## src/rtl/spike_rate_decoder.sv

```systemverilog
// Spike-count readout: counts per-channel spikes over a window of enabled cycles,
// then holds the latched counts, argmax winner and overflow behind a valid/ready handshake.
module spike_rate_decoder #(
    parameter int NUM_CH = 3,
    parameter int CNT_W  = 8,
    parameter int WIN_W  = 8,
    localparam int IDX_W = $clog2(NUM_CH)
) (
    input  logic                    clk,
    input  logic                    rst_n,
    input  logic                    enable,
    input  logic [NUM_CH-1:0]       spike_in,
    input  logic [WIN_W-1:0]        window_len,
    input  logic                    start,
    input  logic                    out_ready,
    output logic                    out_valid,
    output logic [NUM_CH*CNT_W-1:0] counts,
    output logic [IDX_W-1:0]        winner,
    output logic                    overflow,
    output logic                    busy
);

    typedef enum logic [1:0] {
        IDLE,
        COUNT,
        HOLD
    } state_t;

    state_t state, state_next;

    logic [CNT_W-1:0] cnt      [NUM_CH];
    logic [CNT_W-1:0] cnt_next [NUM_CH];
    logic [NUM_CH-1:0] sat, sat_next;
    logic [WIN_W-1:0] win_cnt;
    logic [IDX_W-1:0] best_idx;
    logic [CNT_W-1:0] best_cnt;
    logic [NUM_CH*CNT_W-1:0] packed_next;

    logic start_ok;
    logic last_sample;

    assign start_ok    = start && (window_len != '0);
    assign last_sample = enable && (win_cnt == WIN_W'(1));

    always_comb begin
        state_next = state;
        case (state)
            IDLE:    if (start_ok) state_next = COUNT;
            COUNT:   if (last_sample) state_next = HOLD;
            HOLD:    if (out_ready) state_next = IDLE;
            default: state_next = IDLE;
        endcase
    end

    // Counter values after this cycle's spikes, so the final sample is included in the latch.
    always_comb begin
        sat_next = sat;
        for (int unsigned i = 0; i < NUM_CH; i++) begin
            cnt_next[i] = cnt[i];
            if (spike_in[i]) begin
                if (cnt[i] == '1) sat_next[i] = 1'b1;
                else              cnt_next[i] = cnt[i] + CNT_W'(1);
            end
        end
    end

    // Strict greater-than keeps the lowest index on ties.
    always_comb begin
        best_idx    = '0;
        best_cnt    = cnt_next[0];
        packed_next = '0;
        for (int unsigned i = 0; i < NUM_CH; i++) begin
            packed_next[i*CNT_W +: CNT_W] = cnt_next[i];
            if (cnt_next[i] > best_cnt) begin
                best_cnt = cnt_next[i];
                best_idx = IDX_W'(i);
            end
        end
    end

    always_ff @(posedge clk) begin
        if (!rst_n) begin
            state    <= IDLE;
            sat      <= '0;
            win_cnt  <= '0;
            counts   <= '0;
            winner   <= '0;
            overflow <= 1'b0;
            for (int unsigned i = 0; i < NUM_CH; i++) cnt[i] <= '0;
        end else begin
            state <= state_next;
            case (state)
                IDLE: begin
                    if (start_ok) begin
                        sat     <= '0;
                        win_cnt <= window_len;
                        for (int unsigned i = 0; i < NUM_CH; i++) cnt[i] <= '0;
                    end
                end
                COUNT: begin
                    if (enable) begin
                        sat     <= sat_next;
                        win_cnt <= win_cnt - WIN_W'(1);
                        for (int unsigned i = 0; i < NUM_CH; i++) cnt[i] <= cnt_next[i];
                        if (last_sample) begin
                            counts   <= packed_next;
                            winner   <= best_idx;
                            overflow <= |sat_next;
                        end
                    end
                end
                default: ;
            endcase
        end
    end

    assign out_valid = (state == HOLD);
    assign busy      = (state != IDLE);

endmodule

```

## config.mk

```make
export PLATFORM = ihp-sg13g2
export DESIGN_NAME = spike_rate_decoder
export DESIGN_NICKNAME = d
export VERILOG_FILES = /design/src/rtl/spike_rate_decoder.sv
export SDC_FILE = /design/constraint.sdc
export NUM_CORES = 1
export LEC_CHECK = 0
export BUFFER_PORTS_ARGS = -buffer_cell sg13g2_buf_2
export CAP_MARGIN = 20
export CORE_MARGIN = 20
export CORE_UTILIZATION = 60
export CTS_CLUSTER_SIZE = 5
export DETAILED_ROUTE_END_ITERATION = 8
export PLACE_DENSITY_LB_ADDON = 0.2
export SETUP_SLACK_MARGIN = 0.2
export SLEW_MARGIN = 0
export SYNTH_ARGS = -nofsm -noshare
export SYNTH_HDL_FRONTEND = slang
export SYNTH_SLANG_ARGS = --single-unit
```

## constraint.sdc

```tcl
create_clock -name clk -period 2.7 [get_ports clk]
set_input_delay 0.135 -clock clk [delete_from_list [all_inputs] [get_ports clk]]
set_output_delay 0.135 -clock clk [all_outputs]
set_load 0.1 [all_outputs]
```

## ihp-sg13g2_excerpts/config.mk

```make
# Excerpt of ihp-sg13g2/config.mk
# The design's config.mk overrides what is set with ?=.
export DONT_USE_CELLS += \
sg13g2_lgcp_1 \
sg13g2_sighold \
sg13g2_slgcp_1 \
sg13g2_dfrbp_2
export CORE_MARGIN ?= 17.5
export PLACE_DENSITY ?= 0.65
export MIN_ROUTING_LAYER    ?= Metal2
export MAX_ROUTING_LAYER    ?= Metal5
```

## ihp-sg13g2_excerpts/tech.lef

```lef
# Excerpt of ihp-sg13g2/lef/sg13g2_tech.lef
LAYER Metal1
  TYPE ROUTING ;
  DIRECTION HORIZONTAL ;
  PITCH 0.42 ;
  WIDTH 0.16 ;
END Metal1
LAYER Metal2
  TYPE ROUTING ;
  DIRECTION VERTICAL ;
  PITCH 0.48 ;
  WIDTH 0.20 ;
END Metal2
LAYER Metal3
  TYPE ROUTING ;
  DIRECTION HORIZONTAL ;
  PITCH 0.42 ;
  WIDTH 0.20 ;
END Metal3
LAYER Metal4
  TYPE ROUTING ;
  DIRECTION VERTICAL ;
  PITCH 0.48 ;
  WIDTH 0.20 ;
END Metal4
LAYER Metal5
  TYPE ROUTING ;
  DIRECTION HORIZONTAL ;
  PITCH 0.42 ;
  WIDTH 0.20 ;
END Metal5
# Excerpt of ihp-sg13g2/lef/sg13g2_stdcell.lef
SITE CoreSite
  CLASS CORE ;
  SIZE 0.48 BY 3.78 ;
END CoreSite
```

## ihp-sg13g2_excerpts/setRC.tcl

```tcl
# Excerpt of ihp-sg13g2/setRC.tcl
# kohm/um and pF/um, for estimates until the routed wires are extracted.
set_layer_rc -layer Metal2 -resistance 2.53519E-03 -capacitance 1.69121E-04
set_layer_rc -layer Metal3 -resistance 1.54329E-03 -capacitance 1.82832E-04
set_layer_rc -layer Metal4 -resistance 6.31424E-04 -capacitance 1.66454E-04
set_layer_rc -layer Metal5 -resistance 6.84051E-04 -capacitance 8.57431E-05
set_wire_rc -signal -resistance 2.07259E-03 -capacitance 1.73072E-04
set_wire_rc -clock -resistance 2.48603E-03 -capacitance 1.44812E-04
```

## ihp-sg13g2_excerpts/cells.lib

```liberty
/* An excerpt, not the whole library; the values are those that the flow read. It holds, for a
   selection of cell families, the type with the most total area after synthesis (run 1). Some cells
   of the worst setup path after synthesis (run 1) are included. Some of that path's arcs have their
   delay table, in full. Of an arc's conditions, only those that set its delay on the path are kept.
   Further tables are examples, with their first few index points only. Other cells, attributes and
   tables are omitted. */
/* ihp-sg13g2/lib/sg13g2_stdcell_typ_1p20V_25C.lib */
library (sg13g2_stdcell_typ_1p20V_25C) {
  delay_model : table_lookup;
  capacitive_load_unit (1,pf);
  leakage_power_unit : "1pW";
  time_unit : "1ns";
  voltage_unit : "1V";
  nom_temperature : 25;
  nom_voltage : 1.2;
  operating_conditions (sg13g2_stdcell_typ_1p20V_25C) {
    process : 1;
    temperature : 25;
    voltage : 1.2;
  }
  power_lut_template (POWER_7x7ds1) {
    variable_1 : input_transition_time;
    variable_2 : total_output_net_capacitance;
  }
  lu_table_template (TIMING_DELAY_7x7ds1) {
    variable_1 : input_net_transition;
    variable_2 : total_output_net_capacitance;
  }
  power_lut_template (passive_POWER_7x1ds1) {
    variable_1 : input_transition_time;
  }
  cell (sg13g2_a21o_1) {
    area : 12.7008;
    pin (X) {
      direction : "output";
      function : "((A1*A2)+B1)";
      timing () {
        related_pin : "A2";
        timing_sense : positive_unate;
        timing_type : combinational;
        when : "!B1";
        cell_fall (TIMING_DELAY_7x7ds1) {
          index_1 ("0.0186, 0.0966, 0.174, 0.3294, 0.6408, 1.263, 2.5074");
          index_2 ("0.001, 0.0234, 0.039, 0.0648, 0.108, 0.18, 0.3");
          values ( \
            "0.100553, 0.165033, 0.201213, 0.259171, 0.355489, 0.515701, 0.782203", \
            "0.131804, 0.196942, 0.23306, 0.291116, 0.387456, 0.548023, 0.814058", \
            "0.153553, 0.220067, 0.256482, 0.31468, 0.411171, 0.57123, 0.837844", \
            "0.18601, 0.25557, 0.292401, 0.350942, 0.447564, 0.607951, 0.87445", \
            "0.229472, 0.306266, 0.343796, 0.40263, 0.499519, 0.660145, 0.926723", \
            "0.282862, 0.371853, 0.412092, 0.472445, 0.56862, 0.728643, 0.996356", \
            "0.351107, 0.459021, 0.503041, 0.567354, 0.664991, 0.826321, 1.09324" \
          );
        }
      }
    }
    pin (A1) {
      direction : "input";
      capacitance : 0.00271758;
    }
    pin (A2) {
      direction : "input";
      capacitance : 0.00280734;
    }
    pin (B1) {
      direction : "input";
      capacitance : 0.00263163;
    }
  }
  cell (sg13g2_dfrbpq_1) {
    area : 48.9888;
    cell_leakage_power : 510.516;
    pin (Q) {
      direction : "output";
      function : "IQ";
    }
    pin (CLK) {
      direction : "input";
      capacitance : 0.00276968;
      internal_power () {
        rise_power (passive_POWER_7x1ds1) {
          index_1 ("0.0186, 0.0966, 0.174");
          values ( \
            "0.0110468, 0.0106605, 0.0106869" \
          );
        }
      }
    }
    pin (D) {
      direction : "input";
      capacitance : 0.00141962;
    }
    pin (RESET_B) {
      direction : "input";
      capacitance : 0.00508666;
    }
    ff (IQ,IQN) {
      clear : "RESET_B'";
      clocked_on : "CLK";
      next_state : "D";
    }
  }
  cell (sg13g2_nand2_1) {
    area : 7.2576;
    cell_leakage_power : 81.2456;
    pin (Y) {
      direction : "output";
      function : "!(A*B)";
      internal_power () {
        related_pin : "B";
        rise_power (POWER_7x7ds1) {
          index_1 ("0.0186, 0.0966, 0.174");
          index_2 ("0.001, 0.0234, 0.039");
          values ( \
            "0.00191815, 0.00206323, 0.00203896", \
            "0.00176814, 0.00192937, 0.00193448", \
            "0.00188254, 0.00186873, 0.00190522" \
          );
        }
      }
    }
    pin (A) {
      direction : "input";
      capacitance : 0.00288593;
    }
    pin (B) {
      direction : "input";
      capacitance : 0.00297812;
    }
  }
  cell (sg13g2_nand3_1) {
    area : 9.072;
    pin (Y) {
      direction : "output";
      function : "!(A*B*C)";
      timing () {
        related_pin : "A";
        timing_sense : negative_unate;
        timing_type : combinational;
        cell_rise (TIMING_DELAY_7x7ds1) {
          index_1 ("0.0186, 0.0966, 0.174, 0.3294, 0.6408, 1.263, 2.5074");
          index_2 ("0.001, 0.0234, 0.039, 0.0648, 0.108, 0.18, 0.3");
          values ( \
            "0.0256186, 0.0893872, 0.132626, 0.204086, 0.323584, 0.523091, 0.854981", \
            "0.0492942, 0.132368, 0.176997, 0.248766, 0.368561, 0.568178, 0.900278", \
            "0.0610425, 0.166523, 0.216295, 0.290763, 0.410918, 0.610094, 0.942383", \
            "0.0764684, 0.219743, 0.282208, 0.3685, 0.496372, 0.6983, 1.03041", \
            "0.093772, 0.296743, 0.380926, 0.493789, 0.64748, 0.868578, 1.20932", \
            "0.109851, 0.394886, 0.516224, 0.669968, 0.874703, 1.14801, 1.53438", \
            "0.116703, 0.512206, 0.685813, 0.909425, 1.19502, 1.56868, 2.06045" \
          );
        }
      }
    }
    pin (A) {
      direction : "input";
      capacitance : 0.00287977;
    }
    pin (B) {
      direction : "input";
      capacitance : 0.00300949;
    }
    pin (C) {
      direction : "input";
      capacitance : 0.00297917;
    }
  }
  cell (sg13g2_nor2_1) {
    area : 7.2576;
    cell_leakage_power : 82.9235;
    pin (Y) {
      direction : "output";
      function : "!(A+B)";
    }
    pin (A) {
      direction : "input";
      capacitance : 0.00304068;
    }
    pin (B) {
      direction : "input";
      capacitance : 0.00291906;
    }
  }
  cell (sg13g2_o21ai_1) {
    area : 9.072;
    cell_leakage_power : 126.64;
    pin (Y) {
      direction : "output";
      function : "!((A1+A2)*B1)";
    }
    pin (A1) {
      direction : "input";
      capacitance : 0.00337155;
    }
    pin (A2) {
      direction : "input";
      capacitance : 0.0033406;
    }
    pin (B1) {
      direction : "input";
      capacitance : 0.00320963;
    }
  }
}
```

Yosys cells after proc, flatten, opt, wreduce, memory -nomap -nowiden

Memories as Yosys holds them, arrays and structs flattened.
Index checks and enable logic that the tools add are counted.

Bits in registers: 40
Bits in writable memories: 24
Output and inout bits: 29
Memories: 1

Memory list:

| name | depth | width | rd ports | clocked after Yosys merged registers in | wr ports | line | source |
|---|---|---|---|---|---|---|---|
| cnt  | 3     | 8     | 3        | 0                                       | 3        | 31   | `logic [CNT_W-1:0] cnt [NUM_CH];` |

$add $sub $neg: 4
$lt $le $gt $ge: 2
Equal/unequal tests: 10
Multiplexer cells: 40
Bitwise operators: 6
Reduce and logical (&&, ||, !) cells: 10

Operators by type and width:

| cell                                                                   | count |
|---|---|
| 8-bit 2-to-1 mux                                                       | 15 |
| 8-bit by 1-bit adder with 8-bit output (second input constant)         | 3 |
| 8-bit equality test (second input constant)                            | 3 |
| 8-bit > comparator                                                     | 2 |
| 1-bit 2-to-1 mux                                                       | 16 |
| 8-bit case mux with 2 select lines                                     | 1 |
| 3-bit AND reduction                                                    | 3 |
| 8-bit by 1-bit equality test with 1-bit output (second input constant) | 1 |
| 2-bit 2-to-1 mux                                                       | 4 |
| 2-bit != test (second input constant)                                  | 4 |
| 8-bit nonzero test                                                     | 1 |
| 8-bit by 1-bit subtractor with 8-bit output (second input constant)    | 1 |
| 3-bit 2-to-1 mux                                                       | 2 |
| 1-bit OR                                                               | 6 |
| 2-bit case mux with 3 select lines                                     | 1 |
| 3-bit case mux with 2 select lines                                     | 1 |
| 2-bit nonzero test                                                     | 2 |
| 3-bit OR reduction                                                     | 1 |
| 2-bit by 1-bit equality test with 1-bit output (second input constant) | 1 |
| 2-bit equality test (second input constant)                            | 1 |
| 1-bit logical AND                                                      | 2 |
| 2-bit logical NOT                                                      | 1 |

Depth between registers and ports, before layout

Gate-level depths: netlist (run 1).

Word-level depth: 8
Gate-level depth with buffers: 15

Least setup slack after synthesis (run 1)

No wires, ideal clock.

Kind: register to register
Start: memory cnt[1][1] (netlist: cnt[0][9])
End: register winner[0]
Arrival: 1.818 ns
Required time: 2.582 ns
Setup slack: 0.764 ns
Stages on the path, launching flop included: 15
Buffers on the path: 3
Path through: dfrbpq_1 > buf_8 > and4_1 > buf_8 > a21o_1 > a221oi_1 > or4_1 > nand3b_1 > a21o_1 > buf_8 > nand3_1 > nand4_1 > nor4_2 > a21o_1 > a21o_1

RTL lines:

| element                | line | source |
|---|---|---|
| start: declaration     | 31   |  |
| end signal: assignment | 107  | `winner <= best_idx;` |
| end: declaration       | 18   | `output logic [IDX_W-1:0] winner,` |

Use of the excerpt's cells after synthesis (run 1)

Instances and area:

| library cell     | count | area of all instances (sq um) |
|---|---|---|
| dfrbpq_1         | 64    | 3135.3 |
| nand2_1          | 66    | 479.0 |
| o21ai_1          | 47    | 426.4 |
| nor2_1           | 57    | 413.7 |
| nand3_1          | 21    | 190.5 |
| a21o_1           | 13    | 165.1 |
| other types (30) | 274   | 3063.7 |
| all cells        | 542   | 7873.7 |

Slew, load and delay along the worst setup path after synthesis (run 1)

No wires, ideal clock.

Kind: register to register
Clock arrival at the launching flip-flop: 0.0000 ns

Arc by arc:

| library cell | arc    | edge in and out | input transition (ns) | output load (pF) | cell delay (ns) | output arrival (ns) |
|---|---|---|---|---|---|---|
| dfrbpq_1     | CLK->Q | rise->rise      | 0.0000                | 0.0087           | 0.1698          | 0.1698 |
| buf_8        | A->X   | rise->rise      | 0.0467                | 0.0200           | 0.0770          | 0.2468 |
| and4_1       | D->X   | rise->rise      | 0.0248                | 0.0087           | 0.1704          | 0.4172 |
| buf_8        | A->X   | rise->rise      | 0.0607                | 0.0211           | 0.0842          | 0.5014 |
| a21o_1       | A2->X  | rise->rise      | 0.0260                | 0.0087           | 0.1122          | 0.6136 |
| a221oi_1     | A2->Y  | rise->fall      | 0.0504                | 0.0052           | 0.0876          | 0.7012 |
| or4_1        | A->X   | fall->fall      | 0.0847                | 0.0055           | 0.2259          | 0.9271 |
| nand3b_1     | A_N->Y | fall->fall      | 0.0500                | 0.0088           | 0.1366          | 1.0637 |
| a21o_1       | A2->X  | fall->fall      | 0.1008                | 0.0084           | 0.1546          | 1.2183 |
| buf_8        | A->X   | fall->fall      | 0.0438                | 0.0175           | 0.0809          | 1.2992 |
| nand3_1      | A->Y   | fall->rise      | 0.0230                | 0.0031           | 0.0331          | 1.3323 |
| nand4_1      | D->Y   | rise->fall      | 0.0371                | 0.0088           | 0.1510          | 1.4833 |
| nor4_2       | C->Y   | fall->rise      | 0.1368                | 0.0050           | 0.1479          | 1.6313 |
| a21o_1       | A1->X  | rise->rise      | 0.1147                | 0.0027           | 0.1280          | 1.7592 |
| a21o_1       | B1->X  | rise->rise      | 0.0294                | 0.0014           | 0.0588          | 1.8181 |

Arrival: 1.8181 ns
Required time: 2.5825 ns
Setup slack: 0.7644 ns

==> out/results.ini, run 1 <==
[timing]
relSlewSlack_pct = 85.0
fin_crit_sh_pct = 88.2
tightest_slew_ns = 0.375
fin_crit_ns = 2.38
setup_viol = 0
whs_ns = 0.0107
fmax_mhz = 420
tns_ns = 0
rsz0062_at_grt = no
finClkSkew_ns = 0.00401
slew_viol_final = 0
drv_fanout = 1
hold_violations = 0

[placed_design]
place_inst = 638
dp_hpwl_mm = 12.2
io_buffers = 44
gp_congestion = 0.515

[die]
pin_count = 45
initial_core_util_pct = 62.9
nWellTaps = 0
die_h_um = 155
die_w_um = 155
dieArea_mm2 = 0.0239
rows = 29
core_area_mm2 = 0.0125

[setup_path]
critPathMaxFanout = 8
end_kind = flop
regToRegStartpoint = cnt[0][1]
startpoint_type = flop
crit_arrival_ns = 2.59
crit_type = flop to flop
worstReg2RegEnd = winner[0]
worstPathRequired_ns = 2.91
cp-startpoint = cnt[0][1]
ff2ff_setup_slack_ns = 0.32
reg2regPathDepth = 13
cp-endpoint = winner[0]

[layout]
final_cell_mix = 66 x nand2_1, 64 x dfrbpq_1, 64 x tiehi, 57 x nor2_1, 47 x o21ai_1
layout.cells.most_common = nand2_1
post-route-util_pct = 69.9
diodes = 0
final_cells = 655
drive_gt1_share_pct = 11.1
area_delta_synth_final_pct = 11.2
final_nets = 673

[clock_network]
cts_resized = 0
cts_tree = built
cts_hold_buffers = 0
cts.sinks = 64
postCtsSetupBuffers = 0
cts_made_buffers = 17
clockBufferDepth = 2
cts_root_buf = buf_4
clk_latency_ns = 0.33
htreeDepth = 4
clkTransAtPathRegs_ns = 0.03

[power_and_ir_drop]
p_seq_share_pct = 60.0
combinationalPowerShare_pct = 7.6
internal_power_mw = 1.81
p_leak_nw = 272
power.density_mw_per_mm2 = 250
fin_total_pwr_mw = 2.19
peakVddDrop_mv = 2.74
p_sw_mw = 0.379
p_sw_share_pct = 17.3
clkPwrFrac_pct = 32.4

[outcome]
violations = max-fanout violations
status = finished, violations left

[grt]
grt_pass1_vias = 4123
grt_start_max_net_pins = 17
grt_usage_pct = 9.00
overflow = 0
antenna_found_initial = 0
grt_pass1_wl_mm = 25.1

[flow_run]
cap_viol_max_count = 0

[drt]
drt_iter0_drc = 274
postRouteWirelength_mm = 15.4
ant_nets = 0
remaining_drc_errors = 0
viasPerCell = 6.35
drt-pass1-iter-count = 4
num_vias = 4160
wire_per_inst_um = 23.5

[yosys]
syn_area_mm2 = 0.00787
netlist_instances = 542
postSynthAreaPerCell_um2 = 14.5
ys.flop_type = dfrbpq_1
synth-seq-cells = 64
synth_cell_types = 36
ys_seq_area_share_pct = 39.8
ys_warn_count = 1

[hold_path]
hold_path_class = input pin to flop

## per-layer routing
metal   global-route usage, %  wire length [um]
Metal3                   14.0              6840
Metal4                  0.289               912
Metal5                      0                 0
Metal2                   22.8              7620
## critical path, cell delays in order, from the launching register on
cell and delay [ns]:
dfrbpq_1 0.21, buf_1 0.15, and4_2 0.24, buf_1 0.16
a21o_1 0.17, a22oi_1 0.10, a221oi_1 0.16, a21oi_1 0.13
or3_1 0.24, nor2_2 0.13, and4_1 0.16, o21ai_1 0.08
a221oi_1 0.19, a21o_1 0.14
## through the flow
step,instance area [um^2],setup WS [ns]
6_report,8750,0.320
3_3_place_gp,8360,0.513
3_5_place_dp,8360,0.380
5_1_grt,8750,0.206
2_1_floorplan,8330,0.764
4_1_cts,8750,0.364
## power groups by stage
stage | clock [mW] | combinational (mW) | sequential (mW)
finish | 0.708 | 0.166 | 1.31
CTS | 0.722 | 0.162 | 1.31
floorplan | 0 | 0.131 | 1.33
global route | 0.759 | 0.184 | 1.31
global placement | 0 | 0.157 | 1.32
detailed placement | 0 | 0.161 | 1.32
## flip-flops by register name, summed over array words and instances (netlist names)
name / cells
sat: 3
win_cnt: 8
cnt: 24
winner: 2
state: 2
overflow: 1
counts: 24
## final cells by class
class                           instances  area, um^2
Sequential cell                        64        3140
Clock buffer                           17         392
Fill cell                             638        3770
Inverter                               19         103
Timing Repair Buffer                   82         675
Multi-Input combinational cell        409        3980
Tie cell                               64         464
## cells by family (layout without fill, tap and decap cells)
group	Yosys count	in the layout	share of synthesized area [%]
buffers and inverters	68	118	9.52
other	1	64	0.0922
muxes	7	7	1.61
AOI/OAI and AO/OA	145	145	19.1
xor gates and xnor gates	9	9	1.66
and+or+nand+nor	248	248	28.2
DFF	64	64	39.8
## Yosys cell counts (all sizes together) (13+ instances only)
cell	number	area [um^2]
buf	49	646
inv	19	103
and2	15	136
a22oi	21	228
o21ai	47	426
a221oi	18	261
a21oi	46	423
nand3	21	191
nand2b	16	145
nand4	15	163
nand2	69	512
dfrbpq	64	3140
nor2	59	435
a21o	13	165
## worst min path at each step
stage / from / cells after the start / to
2_1_floorplan: enable / 2 / sat[2]
3_3_place_gp: counts[23] / 2 / counts[23]
3_5_place_dp: counts[18] / 2 / counts[18]
4_1_cts: rst_n / 3 / overflow
5_1_grt: rst_n / 3 / overflow
6_report: rst_n / 3 / state[0]
No activity file was read; power rests on OpenSTA's default activity.
==> run 2, diff against run 1 <==
--- a/config.mk
+++ b/config.mk
@@ -8,7 +8,7 @@
 export BUFFER_PORTS_ARGS = -buffer_cell sg13g2_buf_2
 export CAP_MARGIN = 20
 export CORE_MARGIN = 20
-export CORE_UTILIZATION = 60
+export CORE_UTILIZATION = 54
 export CTS_CLUSTER_SIZE = 5
 export DETAILED_ROUTE_END_ITERATION = 8
 export PLACE_DENSITY_LB_ADDON = 0.2
==> constraint.sdc (replaced) <==
create_clock -name clk -period 2.05 [get_ports clk]
set_input_delay 0.1025 -clock clk [delete_from_list [all_inputs] [get_ports clk]]
set_output_delay 0.1025 -clock clk [all_outputs]
set_load 0.1 [all_outputs]
==> run 2 against run 1 <==
- the run ends with max-fanout violations, negative setup slack unresolved
- largest power group unchanged
- critical path type unchanged
- register-to-register slack got worse by 0.39 ns
- die area is 8.2% higher
- flip-flop and latch count unchanged
- via count up 9.0%
- total power grew 32%
- clock skew rose by 0.0013 ns
==> out/results.ini, run 2 (same netlist as run 1, synthesis figures left out) <==
[power_and_ir_drop]
p_seq_share_pct = 59.8  ; was 60.0%
power.density_mw_per_mm2 = 310  ; was 250 mW/mm^2
clkPwrFrac_pct = 32.2  ; was 32.4%
p_sw_mw = 0.500  ; was 0.379 mW
peakVddDrop_mv = 6.34  ; was 2.74 mV
p_sw_share_pct = 17.3  ; about the same
fin_total_pwr_mw = 2.89  ; was 2.19 mW
p_leak_nw = 343  ; was 272 nW
combinationalPowerShare_pct = 8.0  ; was 7.6%
internal_power_mw = 2.39  ; was 1.81 mW

[setup_path]
regToRegStartpoint = cnt[0][9]  ; was cnt[0][1]
reg2regPathDepth = 12  ; was 13
worstPathRequired_ns = 2.26  ; was 2.91 ns
critPathMaxFanout = 6  ; was 8
cp-startpoint = cnt[0][9]  ; was cnt[0][1]
crit_type = flop to flop  ; unchanged
startpoint_type = flop  ; unchanged
crit_arrival_ns = 2.34  ; was 2.59 ns
end_kind = flop  ; unchanged

[hold_path]
hp-start = window_len[0]  ; was rst_n
holdPathStages = 3  ; unchanged
hold_path_class = input pin to flop  ; unchanged

[drt]
ant_nets = 0  ; unchanged
remaining_drc_errors = 0  ; unchanged
metal2_length_mm = 7.93  ; was 7.62 mm
wire_per_inst_um = 23.5  ; about the same
wl_metal4_mm = 1.42  ; was 912 um
metal3WireLength_mm = 7.43  ; was 6.84 mm
drt-pass1-iter-count = 4  ; unchanged
viasPerCell = 6.31  ; was 6.35
drt_iter0_drc = 320  ; was 274
postRouteWirelength_mm = 16.9  ; was 15.4 mm
num_vias = 4534  ; was 4,160

[grt]
grtUsagemetal3_pct = 14.1  ; was 14.0%
grt_pass1_vias = 4391  ; was 4,123
antenna_found_initial = 0  ; unchanged
metal2_usage_pct = 21.5  ; was 22.8%
grt_pass1_wl_mm = 26.9  ; was 25.1 mm
top_usage_layer = Metal2  ; unchanged
grt_start_max_net_pins = 17  ; unchanged
metal4_usage_pct = 0.985  ; was 0.289%
overflow = 0  ; unchanged
grt_usage_pct = 8.89  ; was 9.00%

[clock_network]
cts_root_buf = buf_4  ; unchanged
cts_tree = built  ; unchanged
clkTransAtPathRegs_ns = 0.03  ; about the same
cts_made_buffers = 17  ; unchanged
htreeDepth = 4  ; unchanged
cts.sinks = 64  ; unchanged
clk_latency_ns = 0.33  ; about the same
clockBufferDepth = 2  ; unchanged

[outcome]
violations = max-fanout violations, negative setup slack  ; was max-fanout violations
status = finished, violations left  ; unchanged

[layout]
final_nets = 737  ; was 673
diodes = 0  ; unchanged
drive_gt1_share_pct = 13.4  ; was 11.1%
layout.cells.most_common = buf_1  ; was nand2_1
fill_cells = 750  ; was 638
final_cell_mix = 87 x buf_1, 66 x nand2_1, 64 x tiehi, 57 x nor2_1, 57 x dfrbpq_1  ; was 66 x nand2_1, 64 x dfrbpq_1, 64 x tiehi, 57 x nor2_1, 47 x o21ai_1
reg.largest.list = cnt (24), counts (24), win_cnt (8)  ; unchanged
seqCellArea_mm2 = 0.00315  ; was 0.00314 mm^2
area_delta_synth_final_pct = 18.5  ; was 11.2%
multi_input_area_mm2 = 0.00400  ; was 0.00398 mm^2

[timing]
slew_viol_final = 0  ; unchanged
relSlewSlack_pct = 87.4  ; was 85.0%
tightest_slew_ns = 0.317  ; was 0.375 ns
hold_violations = 0  ; unchanged
fin_crit_sh_pct = 104  ; was 88.2%
fmax_mhz = 471  ; was 420 MHz
finClkSkew_ns = 0.00532  ; was 0.00401 ns
setup_viol = 2  ; was 0
drv_fanout = 1  ; unchanged
fin_crit_ns = 2.12  ; was 2.38 ns
setup_ws_ns = -0.0728  ; was 0.320 ns
rsz0062_at_grt = yes  ; was no
whs_ns = 0.0236  ; was 0.0107 ns

[die]
rows = 31  ; was 29
dieArea_mm2 = 0.0258  ; was 0.0239 mm^2
die_h_um = 161  ; was 155 um
pin_count = 45  ; unchanged
core_area_mm2 = 0.0141  ; was 0.0125 mm^2
nWellTaps = 0  ; unchanged
initial_core_util_pct = 55.8  ; was 62.9%
die_w_um = 161  ; was 155 um

[placed_design]
gp_congestion = 0.509  ; was 0.515
dp_hpwl_mm = 13.0  ; was 12.2 mm
io_buffers = 44  ; unchanged

[flow_run]
cap_viol_max_count = 0  ; unchanged

run 2: timing repair:
action,4_1_cts,5_1_grt
pin swaps,20,15
hold buffers,4,0
setup endpoints to repair,2,2
gates cloned,0,0
setup buffers,16,14
hold endpoints to repair,5,0
resized for setup,13,3
run 2: final cells by class:
class / instances / share of cell area (%)
tie cells: 64 / 4.98
clock buffers: 17 / 4.20
inverters: 19 / 1.11
flip-flops and latches: 64 / 33.7
multi-input cells: 409 / 42.9
repair buffers: 146 / 13.1
run 2: power groups by stage:
stage          Sequential (mW)  Clock (mW)  Combinational [mW]
2_1_floorplan             1.75           0               0.172
3_5_place_dp              1.74           0               0.215
4_1_cts                   1.73       0.952               0.224
3_3_place_gp              1.74           0               0.211
5_1_grt                   1.73       0.999               0.257
6_report                  1.73       0.931               0.231
run 2: worst paths after layout:
kind / endpoint / slack, ns
setup / recovery: winner[0] / -0.07
hold / removal: win_cnt[0] / 0.02
setup reg to reg: winner[0] / -0.07
hold reg to reg: counts[22] / 0.29
run 2: worst max-delay path, cell delays in order (launching register included):
cell      delay (ns)
dfrbpq_2        0.20
and4_2          0.22
buf_1           0.11
a21o_1          0.14
a221oi_1        0.11
or4_1           0.26
nand3b_1        0.16
a21o_2          0.21
nand3_1         0.05
nand4_1         0.18
nor4_2          0.15
a21o_1          0.14
a21o_1          0.07
run 2: per-layer routing:
layer,part of all wire (%),vias to the layer above
Metal4,8.4,10
Metal3,44,253
Metal5,0.66,-
Metal2,47,2031
Metal1,-,2240
run 2: stage by stage:
| stage | setup WS [ns] | util, % | cell area [um^2] | std cells | setup TNS, ns |
|---|---|---|---|---|---|
| detailed placement | -0.0310 | 61.0 | 8610 | 668 | -0.0310 |
| global route | -0.175 | 66.1 | 9330 | 719 | -0.295 |
| finish | -0.0728 | 66.1 | 9330 | 719 | -0.109 |
| global placement | 0.0282 | 61.0 | 8610 | 668 | 0 |
| CTS | 0.0264 | 65.3 | 9220 | 705 | 0 |
| floorplan | 0.151 | - | 8340 | 605 | 0 |
==> run 3, diff against run 2 <==
--- a/config.mk
+++ b/config.mk
@@ -8,7 +8,7 @@
 export BUFFER_PORTS_ARGS = -buffer_cell sg13g2_buf_2
 export CAP_MARGIN = 20
 export CORE_MARGIN = 20
-export CORE_UTILIZATION = 54
+export CORE_UTILIZATION = 35
 export CTS_CLUSTER_SIZE = 5
 export DETAILED_ROUTE_END_ITERATION = 8
 export PLACE_DENSITY_LB_ADDON = 0.2
==> run 3 against run 2 <==
- the flow still finishes with violations (max-fanout violations, negative setup slack)
- final cell count shrank 0.42%
- setup slack better by 0.063 ns
- hold slack worse by 0.0018 ns
- core utilization is 21 points lower
- critical path type unchanged
- largest power group unchanged
==> out/results.ini, run 3 (same netlist as run 1, synthesis figures left out) <==
[outcome]
status = finished, violations left  ; unchanged
violations = max-fanout violations, negative setup slack  ; unchanged

[layout]
area_delta_synth_final_pct = 22.3  ; was 18.5%
final_cells = 716  ; was 719
diodes = 0  ; unchanged
final_nets = 734  ; was 737
drive_gt1_share_pct = 13.1  ; was 13.4%
layout.cells.most_common = buf_1  ; unchanged
final_cell_mix = 83 x buf_1, 66 x nand2_1, 64 x tiehi, 61 x dfrbpq_1  ; was 87 x buf_1, 66 x nand2_1, 64 x tiehi, 57 x nor2_1, 57 x dfrbpq_1
reg.largest.list = cnt (24), counts (24), win_cnt (8)  ; unchanged

[setup_path]
worstReg2RegEnd = winner[0]  ; unchanged
crit_type = flop to flop  ; unchanged
cpPeakStageDelay_ns = 0.24  ; was 0.26 ns
critPathMaxFanout = 7  ; was 6
ff2ff_setup_slack_ns = -0.01  ; was -0.07 ns
crit_top_cell = a221oi_1  ; was a21o_1
regToRegStartpoint = cnt[0][8]  ; was cnt[0][9]
worstPathRequired_ns = 2.22  ; was 2.26 ns
startpoint_type = flop  ; unchanged
crit_arrival_ns = 2.23  ; was 2.34 ns
reg2regPathDepth = 12  ; unchanged
path_cells = and4_2 -> nand4_1 -> buf_1 -> and2_1 -> a221oi_1 -> nor4_2 -> or3_1 -> nor2_2 -> and4_1 -> o21ai_1 -> a221oi_1 -> a21o_1  ; was and4_2 -> buf_1 -> a21o_1 -> a221oi_1 -> or4_1 -> nand3b_1 -> a21o_2 -> nand3_1 -> nand4_1 -> nor4_2 -> a21o_1 -> a21o_1
crit_path_top_delay_cell = and4_2  ; was or4_1
end_kind = flop  ; unchanged

[placed_design]
gp_congestion = 0.507  ; was 0.509
dp_hpwl_mm = 13.8  ; was 13.0 mm
io_buffers = 44  ; unchanged
dp_slack_ns = -0.0170  ; was -0.0310 ns
place_inst = 678  ; was 668

[clock_network]
htreeDepth = 4  ; unchanged
cts_root_buf = buf_8  ; was buf_4
clockBufferDepth = 2  ; unchanged
cts.sinks = 64  ; unchanged
cts_tree = built  ; unchanged
clkTransAtPathRegs_ns = 0.03  ; about the same
cts_made_buffers = 17  ; unchanged
clk_latency_ns = 0.30  ; was 0.33 ns

[drt]
drt-pass1-iter-count = 4  ; unchanged
drt_iter0_drc = 286  ; was 320
num_vias = 4252  ; was 4,534
ant_nets = 0  ; unchanged
remaining_drc_errors = 0  ; unchanged
wire_per_inst_um = 23.9  ; was 23.5 um
viasPerCell = 5.94  ; was 6.31
postRouteWirelength_mm = 17.1  ; was 16.9 mm

[timing]
tightest_slew_ns = 0.313  ; was 0.317 ns
fin_crit_ns = 2.06  ; was 2.12 ns
rsz0062_at_grt = yes  ; unchanged
slew_viol_final = 0  ; unchanged
fin_crit_sh_pct = 100  ; was 104%
fmax_mhz = 485  ; was 471 MHz
tns_ns = -0.00998  ; was -0.109 ns
setup_viol = 1  ; was 2
finClkSkew_ns = 0.00817  ; was 0.00532 ns
drv_fanout = 1  ; unchanged
hold_violations = 0  ; unchanged
setup_ws_ns = -0.00998  ; was -0.0728 ns
relSlewSlack_pct = 87.5  ; was 87.4%

[hold_path]
min_to = state[0]  ; was win_cnt[0]
hp-start = start  ; was window_len[0]
hold_path_class = input pin to flop  ; unchanged
holdPathStages = 3  ; unchanged

[grt]
grt_start_max_net_pins = 17  ; unchanged
grt_pass1_wl_mm = 26.9  ; about the same
grt_usage_pct = 6.50  ; was 8.89%
overflow = 0  ; unchanged
antenna_found_initial = 0  ; unchanged
grt_pass1_vias = 4316  ; was 4,391

[flow_run]
cap_viol_max_count = 0  ; unchanged

[die]
initial_core_util_pct = 36.6  ; was 55.8%
nWellTaps = 0  ; unchanged
die_w_um = 190  ; was 161 um
pin_count = 45  ; unchanged
rows = 38  ; was 31
core_area_mm2 = 0.0215  ; was 0.0141 mm^2
die_h_um = 190  ; was 161 um
dieArea_mm2 = 0.0361  ; was 0.0258 mm^2

[power_and_ir_drop]
fin_total_pwr_mw = 3.57  ; was 2.89 mW
peakVddDrop_mv = 14.9  ; was 6.34 mV
power.density_mw_per_mm2 = 371  ; was 310 mW/mm^2
p_leak_nw = 781  ; was 343 nW

[run 3: timing repair]
action,4_1_cts,5_1_grt
endpoints found under the setup margin,2,2
endpoints found under the hold margin,1,0
gates cloned,0,0
setup buffers,8,12
pin swaps,15,21
gates resized for setup,5,6
hold buffers,1,0
[run 3: worst max-delay path by stage]
stage                           from   endpoint  slack, ns  cells after the start
after CTS                  cnt[0][2]  winner[0]       0.01                     12
after global routing       cnt[0][9]  winner[0]      -0.17                     11
after detailed placement   cnt[0][6]  winner[0]      -0.02                     13
after floorplan           cnt[0][11]  winner[0]       0.15                     14
final                      cnt[0][8]  winner[0]      -0.01                     12
after global placement     cnt[0][6]  winner[0]     -0.004                     13
[run 3: per-layer routing]
layer / vias up / track usage, % / wire length [um]
Metal5: - / 0 / 11
Metal4: 3 / 0 / 601
Metal3: 107 / 11.0 / 8080
Metal2: 1909 / 15.5 / 8450
Metal1: 2233 / - / -
[run 3: worst max-delay path, delay by kind of cell (launching register included)]
kind / cells / cell delay [ns]
and+or+nand+nor: 7 / 1.04
AOI/OAI and AO/OA: 4 / 0.58
buffers and inverters: 1 / 0.10
DFF: 1 / 0.22
[run 3: layout make-up]
class	count	area (um^2)
clock buffer	17	749
fill	1376	11900
inverter	19	103
multi-input combinational	409	4000
sequential	64	3140
tie	64	464
timing repair buffer	143	1170
[run 3: per-stage QoR]
stage / area [um^2] / hold WS (ns) / utilization, %
2_1_floorplan: 8340 / 0.223 / -
4_1_cts: 9510 / 0.00278 / 44.2
5_1_grt: 9630 / 0.00976 / 44.8
3_5_place_dp: 8670 / 0.287 / 40.3
3_3_place_gp: 8670 / 0.283 / 40.3
6_report: 9630 / 0.0218 / 44.8
[run 3: report_power, final]
part,total [mW],switching [mW],internal (mW)
logic,0.232,0.144,0.0874
clock network,1.61,0.442,1.17
registers,1.73,0.0117,1.72
